File: src/rtl/fp_div_pkg.sv
// rtl/fp_div_pkg.sv - shared types and constants for the multicycle FP divide arbiter
// Holds the controller state enum, the canned quiet NaN, response flag bit
// positions and the operand class used by the special-case screen.
package fp_div_pkg;

  typedef enum logic [1:0] {S_IDLE, S_CALC, S_RESP} state_t;

  localparam logic [31:0] QNAN = 32'h7FC0_0000;

  // Bit positions inside rsp_flags = {invalid, div_by_zero, overflow, underflow}
  localparam int FLG_INV = 3;
  localparam int FLG_DZ  = 2;
  localparam int FLG_OF  = 1;
  localparam int FLG_UF  = 0;

  typedef enum logic [1:0] {ZERO, NORM, INF, NAN} fp_class_t;

  // Denormals (exponent 0) are flushed and classed as zero.
  function automatic fp_class_t fp_class(input logic [31:0] v);
    if (v[30:23] == 8'h00)      return ZERO;
    else if (v[30:23] != 8'hFF) return NORM;
    else if (v[22:0] == 23'h0)  return INF;
    else                        return NAN;
  endfunction

  function automatic logic [31:0] fp_inf(input logic s);
    return {s, 8'hFF, 23'h0};
  endfunction

endpackage

File: src/rtl/fp_div_classify.sv
// rtl/fp_div_classify.sv - combinational special-case and exponent-range screen for x / b
// Ports:
//   x, b    : single-precision dividend and divisor
//   special : result is fully determined here, the divider is not needed
//   z       : canned result (valid when special)
//   flags   : {invalid, div_by_zero, overflow, underflow} for the canned result
//   sign    : quotient sign x[31] ^ b[31]
module fp_div_classify
  import fp_div_pkg::*;
(
  input  logic [31:0] x,
  input  logic [31:0] b,
  output logic        special,
  output logic [31:0] z,
  output logic [3:0]  flags,
  output logic        sign
);

  fp_class_t        cx;
  fp_class_t        cb;
  logic signed [9:0] e;

  assign cx   = fp_class(x);
  assign cb   = fp_class(b);
  assign sign = x[31] ^ b[31];
  // Biased result exponent before normalisation; 10 bits signed covers -128..382.
  assign e    = $signed({2'b00, x[30:23]}) - $signed({2'b00, b[30:23]}) + 10'sd127;

  always_comb begin
    special = 1'b1;
    z       = '0;
    flags   = '0;
    if (cx == NAN || cb == NAN || (cx == ZERO && cb == ZERO) || (cx == INF && cb == INF)) begin
      z              = QNAN;
      flags[FLG_INV] = 1'b1;
    end else if (cx == INF) begin
      z = fp_inf(sign);
    end else if (cb == ZERO) begin
      z             = fp_inf(sign);
      flags[FLG_DZ] = 1'b1;
    end else if (cx == ZERO || cb == INF) begin
      z = {sign, 31'b0};
    end else if (e >= 10'sd256) begin
      z             = fp_inf(sign);
      flags[FLG_OF] = 1'b1;
    end else if (e <= 10'sd0) begin
      z             = {sign, 31'b0};
      flags[FLG_UF] = 1'b1;
    end else begin
      special = 1'b0;
    end
  end

endmodule

File: src/rtl/fp_div_arbiter.sv
// rtl/fp_div_arbiter.sv - round-robin arbiter and multicycle controller for one shared FP divider
// Ports:
//   clk, rst_n           : clock, asynchronous active-low reset
//   req_valid/req_ready  : per-requester handshake; ready is one-hot and only in IDLE
//   req_x, req_b         : packed per-requester dividend/divisor, 32 bits each
//   rsp_valid/rsp_ready  : response handshake, rsp_* held while stalled
//   rsp_id, rsp_z        : owning requester and quotient
//   rsp_flags            : {invalid, div_by_zero, overflow, underflow}
//   div_x, div_b, div_z  : registered operands to and result from the external divider
module fp_div_arbiter
  import fp_div_pkg::*;
#(
  parameter int N_REQ      = 2,
  parameter int DIV_CYCLES = 3,
  parameter int ID_W       = $clog2(N_REQ)
) (
  input  logic                  clk,
  input  logic                  rst_n,
  input  logic [N_REQ-1:0]      req_valid,
  output logic [N_REQ-1:0]      req_ready,
  input  logic [32*N_REQ-1:0]   req_x,
  input  logic [32*N_REQ-1:0]   req_b,
  output logic                  rsp_valid,
  input  logic                  rsp_ready,
  output logic [ID_W-1:0]       rsp_id,
  output logic [31:0]           rsp_z,
  output logic [3:0]            rsp_flags,
  output logic [31:0]           div_x,
  output logic [31:0]           div_b,
  input  logic [31:0]           div_z
);

  localparam int CNT_W = $clog2(DIV_CYCLES + 1);

  state_t            state;
  logic [ID_W-1:0]   rr_ptr;
  logic [CNT_W-1:0]  cnt;
  logic              sign_q;

  logic              gnt_any;
  logic [ID_W-1:0]   gnt_idx;
  logic [31:0]       sel_x;
  logic [31:0]       sel_b;
  logic              cls_special;
  logic [31:0]       cls_z;
  logic [3:0]        cls_flags;
  logic              cls_sign;

  // Scan offsets from the highest down so the last hit is the nearest index at or after rr_ptr.
  always_comb begin
    int idx;
    gnt_any = 1'b0;
    gnt_idx = '0;
    idx     = 0;
    for (int k = N_REQ - 1; k >= 0; k--) begin
      idx = int'(rr_ptr) + k;
      if (idx >= N_REQ) idx = idx - N_REQ;
      if (req_valid[idx[ID_W-1:0]]) begin
        gnt_any = 1'b1;
        gnt_idx = idx[ID_W-1:0];
      end
    end
  end

  assign req_ready = (state == S_IDLE && gnt_any) ? (N_REQ'(1) << gnt_idx) : '0;
  assign sel_x     = req_x[32*gnt_idx +: 32];
  assign sel_b     = req_b[32*gnt_idx +: 32];

  fp_div_classify u_classify (
    .x       (sel_x),
    .b       (sel_b),
    .special (cls_special),
    .z       (cls_z),
    .flags   (cls_flags),
    .sign    (cls_sign)
  );

  always_ff @(posedge clk or negedge rst_n) begin
    if (!rst_n) begin
      state     <= S_IDLE;
      rr_ptr    <= '0;
      cnt       <= '0;
      sign_q    <= 1'b0;
      rsp_valid <= 1'b0;
      rsp_id    <= '0;
      rsp_z     <= '0;
      rsp_flags <= '0;
      div_x     <= '0;
      div_b     <= '0;
    end else begin
      case (state)
        S_IDLE: begin
          if (gnt_any) begin
            div_x  <= sel_x;
            div_b  <= sel_b;
            rsp_id <= gnt_idx;
            sign_q <= cls_sign;
            rr_ptr <= (gnt_idx == ID_W'(N_REQ - 1)) ? '0 : gnt_idx + 1'b1;
            if (cls_special) begin
              rsp_z     <= cls_z;
              rsp_flags <= cls_flags;
              rsp_valid <= 1'b1;
              state     <= S_RESP;
            end else begin
              cnt   <= CNT_W'(DIV_CYCLES - 1);
              state <= S_CALC;
            end
          end
        end
        S_CALC: begin
          // div_x/div_b stay untouched here: the divider is a multicycle path.
          if (cnt == '0) begin
            rsp_valid <= 1'b1;
            state     <= S_RESP;
            if (div_z[30:23] == 8'hFF) begin
              rsp_z     <= fp_inf(sign_q);
              rsp_flags <= 4'(1 << FLG_OF);
            end else if (div_z[30:23] == 8'h00) begin
              rsp_z     <= {sign_q, 31'b0};
              rsp_flags <= 4'(1 << FLG_UF);
            end else begin
              rsp_z     <= div_z;
              rsp_flags <= '0;
            end
          end else begin
            cnt <= cnt - 1'b1;
          end
        end
        S_RESP: begin
          if (rsp_ready) begin
            rsp_valid <= 1'b0;
            state     <= S_IDLE;
          end
        end
        default: state <= S_IDLE;
      endcase
    end
  end

endmodule

File: config.mk
export PLATFORM = asap7
export DESIGN_NAME = fp_div_arbiter
export DESIGN_NICKNAME = d
export VERILOG_FILES = /design/src/rtl/fp_div_pkg.sv /design/src/rtl/fp_div_classify.sv /design/src/rtl/fp_div_arbiter.sv
export SDC_FILE = /design/constraint.sdc
export NUM_CORES = 1
export LEC_CHECK = 0
export BUFFER_PORTS_ARGS = -buffer_cell BUFx2_ASAP7_75t_R
export CORE_ASPECT_RATIO = 0.8
export CORE_MARGIN = 2
export CORE_UTILIZATION = 40
export CORNER = TC
export DETAILED_ROUTE_END_ITERATION = 7
export PLACE_DENSITY_LB_ADDON = 0.08
export SLEW_MARGIN = 30
export SYNTH_ARGS = -nofsm -noshare
export SYNTH_HDL_FRONTEND = slang
export SYNTH_SLANG_ARGS = --single-unit
File: constraint.sdc
# times in ps, capacitances in fF
create_clock -name clk -period 580 [get_ports clk]
set_input_delay 58 -clock clk [delete_from_list [all_inputs] [get_ports clk]]
set_output_delay 58 -clock clk [all_outputs]
set_load 0.5 [all_outputs]
==> results by group, run 1 <==
Run status
  – Status: complete, but fails checks
  – Failing checks: setup timing

Detailed routing
  – DR DRC count: 0
  – M2 wire length: 1300 um
  – DR pass1 iterations: 4
  – Wire length per cell: 2.56 um
  – WL M4: 358 um
  – Detail Route M3 WL: 1520 um
  – Total detailed-routing wirelength: 3450 um
  – Vias/cell: 7.36
  – DRT antenna net count: 0
  – Via count: 9909
  – Initial drt markers: 256

Placement
  – Dpl ws: -3.12 ps
  – I/O Buffers: 268
  – Dpl hpwl: 2700 um
  – RD Place Congestion: 0.575
  – Placed instance area: 135 sq um

Pwr
  – P_int: 822 uW
  – Combinational share of power: 0.595
  – Total power: 1.34 mW
  – Sw Share: 0.386
  – Pwr Density: 9650 mW/mm^2
  – Sw power: 517 uW
  – Leakage: 97.8 nW
  – Flop pwr share: 0.314
  – Clock power share: 0.091
  – Max IR drop VDD: 0.00265 V

Cells and area
  – Layout Area Growth over Synthesis: 26.1%
  – Ant. Diodes: 0
  – Post-route cell area: 139 sq um
  – Share of cells above drive strength 1: 0.398
  – Layout Nets: 1399

GRT
  – Grt ovf: 0
  – Total track usage: 0.0945
  – First-pass GRT wire length: 5130 um
  – Number of global-route vias before repair: 8858
  – Pin count of the biggest net entering global routing: 68

Synthesis
  – Synth Warn #: 1
  – Post-Syn Instances: 875
  – Mapped Area: 110 sq um
  – Yosys reg bits: 108
  – Syn_area_per_cell: 0.126 sq um
  – Post-synthesis sequential area ratio: 0.372
  – Post-synth ARST share: 1.00
  – Top FF cell, synth: DFFASRHQNx1
  – Post-synth cell types: 43

Die
  – Die X: 22.5 um
  – I/O pins: 269
  – Chip Height: 18.8 um
  – Core region area: 269 sq um
  – Die ar.: 425 sq um
  – Initial Util: 0.409
  – Core Rows: 54

STA
  – Minimum clock period: 587 ps
  – Final WS setup: -7.29 ps
  – Max-slew violation count: 0
  – Clock skew: 6.01 ps
  – Slew HR: 0.435
  – Final setup viols: 31
  – WHS: 13.3 ps
  – Hold Vio Cnt, Final: 0
  – Fin crit share: 1.01
  – Slew @ Worst Pin: 181 ps
  – RSZ-0062 raised after global routing: true
  – Max Freq: 1700 MHz

Worst setup path
  – Crit path cell chain: AND2x4, OA21x2, OR2x2, INVx2, FAx1, BUFx3, MAJx2, AO21x1, OA211x2, AO221x1, OA211x2, AO32x1, OR3x1, AO21x2, NAND2x2, BUFx6f, OA21x2
  – CP startpoint kind: register
  – Crit path launch: rr_ptr
  – CP Max Fanout: 16
  – Worst r2r src: rr_ptr
  – CP Capture Type: register
  – CP max-delay cell: DFFASRHQNx1
  – Setup Crit Path Kind: register to register
  – Crit path capture: rsp_z[24]
  – Reg-to-Reg End: rsp_z[24]
  – CP Data Required Time: 634 ps
  – R2R cell count: 17
  – CP max stage delay: 81 ps
  – Slack of the worst reg-to-reg path: -7 ps
  – Critical Path AT: 642 ps

Clocking
  – Num CTS Buffers: 9
  – TritonCTS clock tree: built
  – H-Tree Depth: 3
  – Clock buffer depth: 2
  – Root Driver: BUFx4
  – Clock net sink count: 108
  – Worst-Skew Late Latency: 70 ps
  – Clock transition at path regs: 38 ps

Min path
  – Worst hold path type: input pin to asynchronous set/reset pin

Run
  – MaxCap Viol Count: 0
==> layer usage <==
metal,track usage,vias up,part of all wire
M1,-,3690,-
M2,0.211,5350,0.38
M3,0.171,664,0.44
M4,0.0389,199,0.10
M5,0.0454,6,0.077
M6,0.00187,0,0.0020
M7,0,-,0
==> cells in the mapped netlist, types with 3 or more instances <==
master | instances | area [sq um]
INVx1 | 135 | 5.90
XOR2x2 | 5 | 0.802
AOI21x1 | 32 | 3.73
AO32x1 | 3 | 0.350
OR2x2 | 9 | 0.787
OR4x1 | 26 | 2.65
AO21x2 | 17 | 1.74
BUFx2 | 57 | 4.16
MAJx2 | 3 | 0.394
AO21x1 | 139 | 12.2
AND4x1 | 14 | 1.43
OAI21x1 | 7 | 0.816
NAND3x1 | 5 | 0.802
OR3x1 | 13 | 1.14
NAND2x1 | 30 | 2.62
BUFx6f | 5 | 0.729
AO221x1 | 3 | 0.437
OR5x1 | 17 | 1.98
OA211x2 | 26 | 3.03
XNOR2x2 | 11 | 1.76
NOR2x1 | 9 | 0.787
AND3x1 | 66 | 5.77
AND5x1 | 25 | 2.92
OA21x2 | 68 | 6.94
AO22x1 | 4 | 0.525
DFFASRHQNx1 | 108 | 40.9
AND2x2 | 16 | 1.40
BUFx3 | 5 | 0.437
==> layout make-up <==
type,instances,area (sq um)
Inverter,136,6.01
Clock buffer,10,0.991
Sequential cell,108,40.9
Fill cell,1588,131
Tie cell,108,4.72
Timing Repair Buffer,307,23.8
Clock inverter,6,1.25
Tap cell,108,3.15
Multi-Input combinational cell,563,57.8
==> cell families after synthesis <==
kind of cell    Yosys count  synth area share
compound gates          310             0.289
xor+xnor                 16            0.0233
fa+ha+maj                 4           0.00543
buf+inv                 203             0.103
flops                   108             0.372
other cells               1          0.000398
simple gates            233             0.207
==> critical path, delay by kind of cell (launching register included) <==
| family | cells | cell delay (ps) |
|---|---|---|
| AND/OR/NAND/NOR | 4 | 109 |
| flip-flops | 1 | 81 |
| adder cells (fa/ha/maj) | 2 | 64 |
| buffers and inverters | 3 | 72 |
| AO/OA/AOI/OAI | 8 | 238 |
==> how the worst min path moves through the flow <==
stage / cells past startpoint / startpoint / slack, ps / end
2_1_floorplan: 0 / rst_n / 37 / cnt[0]
3_3_place_gp: 1 / div_b[2] / 57 / div_b[2]
3_5_place_dp: 1 / div_x[3] / 58 / div_x[3]
4_1_cts: 1 / rst_n / 15 / rsp_z[14]
5_1_grt: 3 / rst_n / 10 / rsp_z[21]
6_report: 3 / rst_n / 13 / rsp_z[27]
==> power groups by stage <==
stage,sequential (mW),combinational (mW),clock [mW]
floorplan,0.423,0.591,0
global placement,0.427,0.796,0
detailed placement,0.429,0.800,0
CTS,0.421,0.801,0.124
global route,0.426,0.844,0.130
finish,0.421,0.797,0.122
==> repair_timing <==
action / CTS / global route
setup buffers: 0 / 2
resized for setup: 0 / 2
hold buffers: 0 / 2
hold endpoints to repair: 0 / 10
pin swaps: 0 / 2
setup endpoints to repair: 32 / 40
==> metrics by stage <==
stage,cells,utilization,setup TNS (ps)
2_1_floorplan,982,-,-895
3_5_place_dp,1324,0.503,-38.5
3_3_place_gp,1324,0.503,0
4_1_cts,1340,0.511,-118
6_report,1346,0.515,-136
5_1_grt,1346,0.515,-665
==> sequential cells by signal (all words and copies together), names as in the netlist <==
name and count:
div_b 32, div_x 32, rsp_z 32, rsp_flags 4, cnt 2, state 2
rr_ptr 1, rsp_id 1, rsp_valid 1, sign_q 1
==> placed cells by master (no fill, tap or decap), drive strengths merged, types with 2 or more instances in the layout <==
cell type  netlist  layout
OA211           26      26
DFFASRHQN      108     108
NOR2             9       9
AND2            17      17
AO22             5       5
OAI21            7       7
TIEHI            1     108
NAND3            5       5
AO32             3       3
AND3            66      66
NAND2           32      32
OR4             26      26
XOR2             5       5
XNOR2           11      11
AND5            25      25
CKINVDC          0       3
MAJ              3       3
OR2              9       9
OA21            68      68
AOI21           32      32
OR5             17      17
OR3             13      13
AO221            3       3
INV            136     139
AND4            14      14
AOI211           2       2
BUF             67     317
AO21           156     156
Note: power is estimated with default switching activity, not from simulation.
==> inputs of run 2 (changes only) <==
- MAX_ROUTING_LAYER: default -> M5
==> run 2 against run 1 <==
Against the previous run:
- the flow still finishes with violations (setup timing)
- first-iteration DRC count decreased by 3.9%
- clock skew hardly changed
- critical path depth is the same
- non-clock buffer count is 1 higher
- largest power group unchanged
- highest routed layer is now M5
==> results by group, run 2 (synthesis gave the netlist of run 1 again) <==
Run status
  – Status: complete, but fails checks (unchanged)
  – Failing checks: setup timing (unchanged)

Cells and area
  – Share of cells above drive strength 1: 0.398 (unchanged)
  – Commonest non-fill, non-tap cell in the layout: BUFx2 (unchanged)
  – Top Registers: div_b (32), div_x (32), rsp_z (32) (unchanged)
  – Layout Nets: 1400 (was 1399)
  – Filler instances: 1613 (was 1588)
  – Layout Area Growth over Synthesis: 26.0% (was 26.1%)
  – Ant. Diodes: 0 (unchanged)
  – Fin util: 0.515 (about the same)
  – Most frequent cells in the layout: 269 x BUFx2, 138 x AO21x1, 134 x INVx1, 108 x DFFASRHQNx1, 108 x TIEHIx1 (was 270 x BUFx2, 138 x AO21x1, 134 x INVx1, 108 x DFFASRHQNx1, 108 x TIEHIx1)
  – Post-route cell area: 139 sq um (about the same)

Clocking
  – Clock transition at path regs: 34 ps (was 38 ps)
  – Root Driver: BUFx4 (unchanged)
  – Worst-Skew Late Latency: 70 ps (about the same)
  – Clock net sink count: 108 (unchanged)
  – Clock buffer depth: 2 (unchanged)
  – Num CTS Buffers: 9 (unchanged)
  – H-Tree Depth: 3 (unchanged)
  – TritonCTS clock tree: built (unchanged)

Placement
  – I/O Buffers: 268 (unchanged)
  – Dpl hpwl: 2690 um (was 2700 um)
  – Placed instance area: 135 sq um (unchanged)
  – RD Place Congestion: 0.634 (was 0.575)
  – Dpl ws: -3.85 ps (was -3.12 ps)

Detailed routing
  – Vias/cell: 7.32 (was 7.36)
  – DR DRC count: 0 (unchanged)
  – Via count: 9858 (was 9909)
  – DRT antenna net count: 0 (unchanged)
  – DR pass1 iterations: 4 (unchanged)
  – Total detailed-routing wirelength: 3430 um (was 3450 um)
  – Wire length per cell: 2.55 um (was 2.56 um)
  – Initial drt markers: 246 (was 256)

Min path
  – Worst hold path type: input pin to asynchronous set/reset pin (unchanged)

Pwr
  – Leakage: 98.1 nW (was 97.8 nW)
  – Sw Share: 0.383 (was 0.386)
  – Pwr Density: 9670 mW/mm^2 (was 9650 mW/mm^2)
  – Flop pwr share: 0.313 (was 0.314)
  – Clock power share: 0.091 (about the same)
  – Sw power: 513 uW (was 517 uW)
  – P_int: 827 uW (was 822 uW)
  – Max IR drop VDD: 0.00261 V (was 0.00265 V)
  – Combinational share of power: 0.596 (was 0.595)

Worst setup path
  – CP Max Fanout: 16 (unchanged)
  – CP startpoint kind: register (unchanged)
  – Critical path buffers and inverters: 3 (unchanged)
  – CP Data Required Time: 633 ps (was 634 ps)
  – Critical path's top delay family: compound AO/OA/AOI/OAI gates (unchanged)
  – Setup Crit Path Kind: register to register (unchanged)
  – CP Capture Type: register (unchanged)
  – Critical Path AT: 641 ps (was 642 ps)
  – Crit path cell chain: AND2x4, OA21x2, OR2x2, INVx2, FAx1, BUFx3, MAJx2, AO21x1, OA211x2, AO221x1, OA211x2, AO32x1, OR3x1, AO21x2, NAND2x2, BUFx6f, OA21x2 (unchanged)
  – CP max stage delay: 80 ps (was 81 ps)
  – CP max-delay cell: DFFASRHQNx1 (unchanged)

STA
  – Max-slew violation count: 0 (unchanged)
  – Clock skew: 6.03 ps (was 6.01 ps)
  – Minimum clock period: 587 ps (about the same)
  – RSZ-0062 raised after global routing: true (unchanged)
  – Slew @ Worst Pin: 175 ps (was 181 ps)
  – Slew HR: 0.452 (was 0.435)
  – Final setup viols: 30 (was 31)
  – Final WS setup: -7.40 ps (was -7.29 ps)
  – Max Freq: 1700 MHz (about the same)
  – Hold Vio Cnt, Final: 0 (unchanged)
  – Fin crit share: 1.01 (about the same)

Die
  – Core Rows: 54 (unchanged)
  – Core region area: 269 sq um (unchanged)
  – Die ar.: 425 sq um (unchanged)
  – Die X: 22.5 um (unchanged)
  – Initial Util: 0.409 (unchanged)
  – Chip Height: 18.8 um (unchanged)
  – I/O pins: 269 (unchanged)

GRT
  – Number of global-route vias before repair: 8830 (was 8858)
  – Grt ovf: 0 (unchanged)
  – First-pass GRT wire length: 5080 um (was 5130 um)
  – Total track usage: 0.122 (was 0.0945)
  – Pin count of the biggest net entering global routing: 68 (unchanged)

Run
  – MaxCap Viol Count: 0 (unchanged)
==> run 2: power by group through the flow <==
stage / sequential, mW / clock (mW) / combinational [mW]
after floorplan: 0.423 / 0 / 0.591
after global placement: 0.427 / 0 / 0.796
after detailed placement: 0.429 / 0 / 0.800
after CTS: 0.421 / 0.126 / 0.802
after global routing: 0.425 / 0.131 / 0.844
final: 0.420 / 0.122 / 0.798
==> run 2: metrics by stage <==
stage / hold slack (ps) / cells / TNS [ps] / total power, mW
after floorplan: 36.8 / 982 / -895 / 1.01
final: 14.6 / 1346 / -128 / 1.34
after CTS: 16.8 / 1340 / -7.76 / 1.35
after global routing: 10.5 / 1346 / -695 / 1.40
after detailed placement: 57.8 / 1324 / -66.0 / 1.23
after global placement: 57.5 / 1324 / 0 / 1.22
==> run 2: final cells by class <==
class	instances	area, sq um	share of cell area
tap	108	3.15	0.0227
tie	108	4.72	0.0341
timing repair buffer	308	23.9	0.172
sequential	108	40.9	0.295
clock buffer	10	1.12	0.00810
clock inverter	5	0.962	0.00694
multi-input combinational	563	57.8	0.417
inverter	136	6.01	0.0433
==> run 2: path summary, 6_finish.rpt <==
check / slack, ps / start / cells past startpoint / to
worst max-delay path: -7 / rr_ptr / 17 / rsp_z[24]
worst min-delay path: 15 / rst_n / 3 / rsp_z[16]
worst max register to register: -7 / rr_ptr / 17 / rsp_z[24]
worst min register to register: 56 / div_x[8] / 1 / div_x[8]
max in group asynchronous: 481 / rst_n / 4 / div_b[28]
min in group clk: 22 / div_z[5] / 3 / rsp_z[5]
==> run 2: metal layers <==
layer	routed length, um	vias to the layer above	global-route usage	part of all wire
M1	-	3691	-	-
M2	1300	5293	0.210	0.38
M3	1500	672	0.170	0.44
M4	362	202	0.0366	0.11
M5	271	0	0.0463	0.079
M6	0	0	-	0
M7	0	-	-	0
==> run 2: tightest hold or removal path, delay by kind of cell <==
kind / cells / cell delay (ps)
buffers and inverters: 3 / 58
==> run 2: timing repair <==
action / in CTS / in global routing
resized for setup: 0 / 2
setup endpoints to repair: 32 / 39
setup buffers: 1 / 2
hold endpoints to repair: 0 / 8
gates cloned: 0 / 0
hold buffers: 0 / 2
pin swaps: 4 / 3
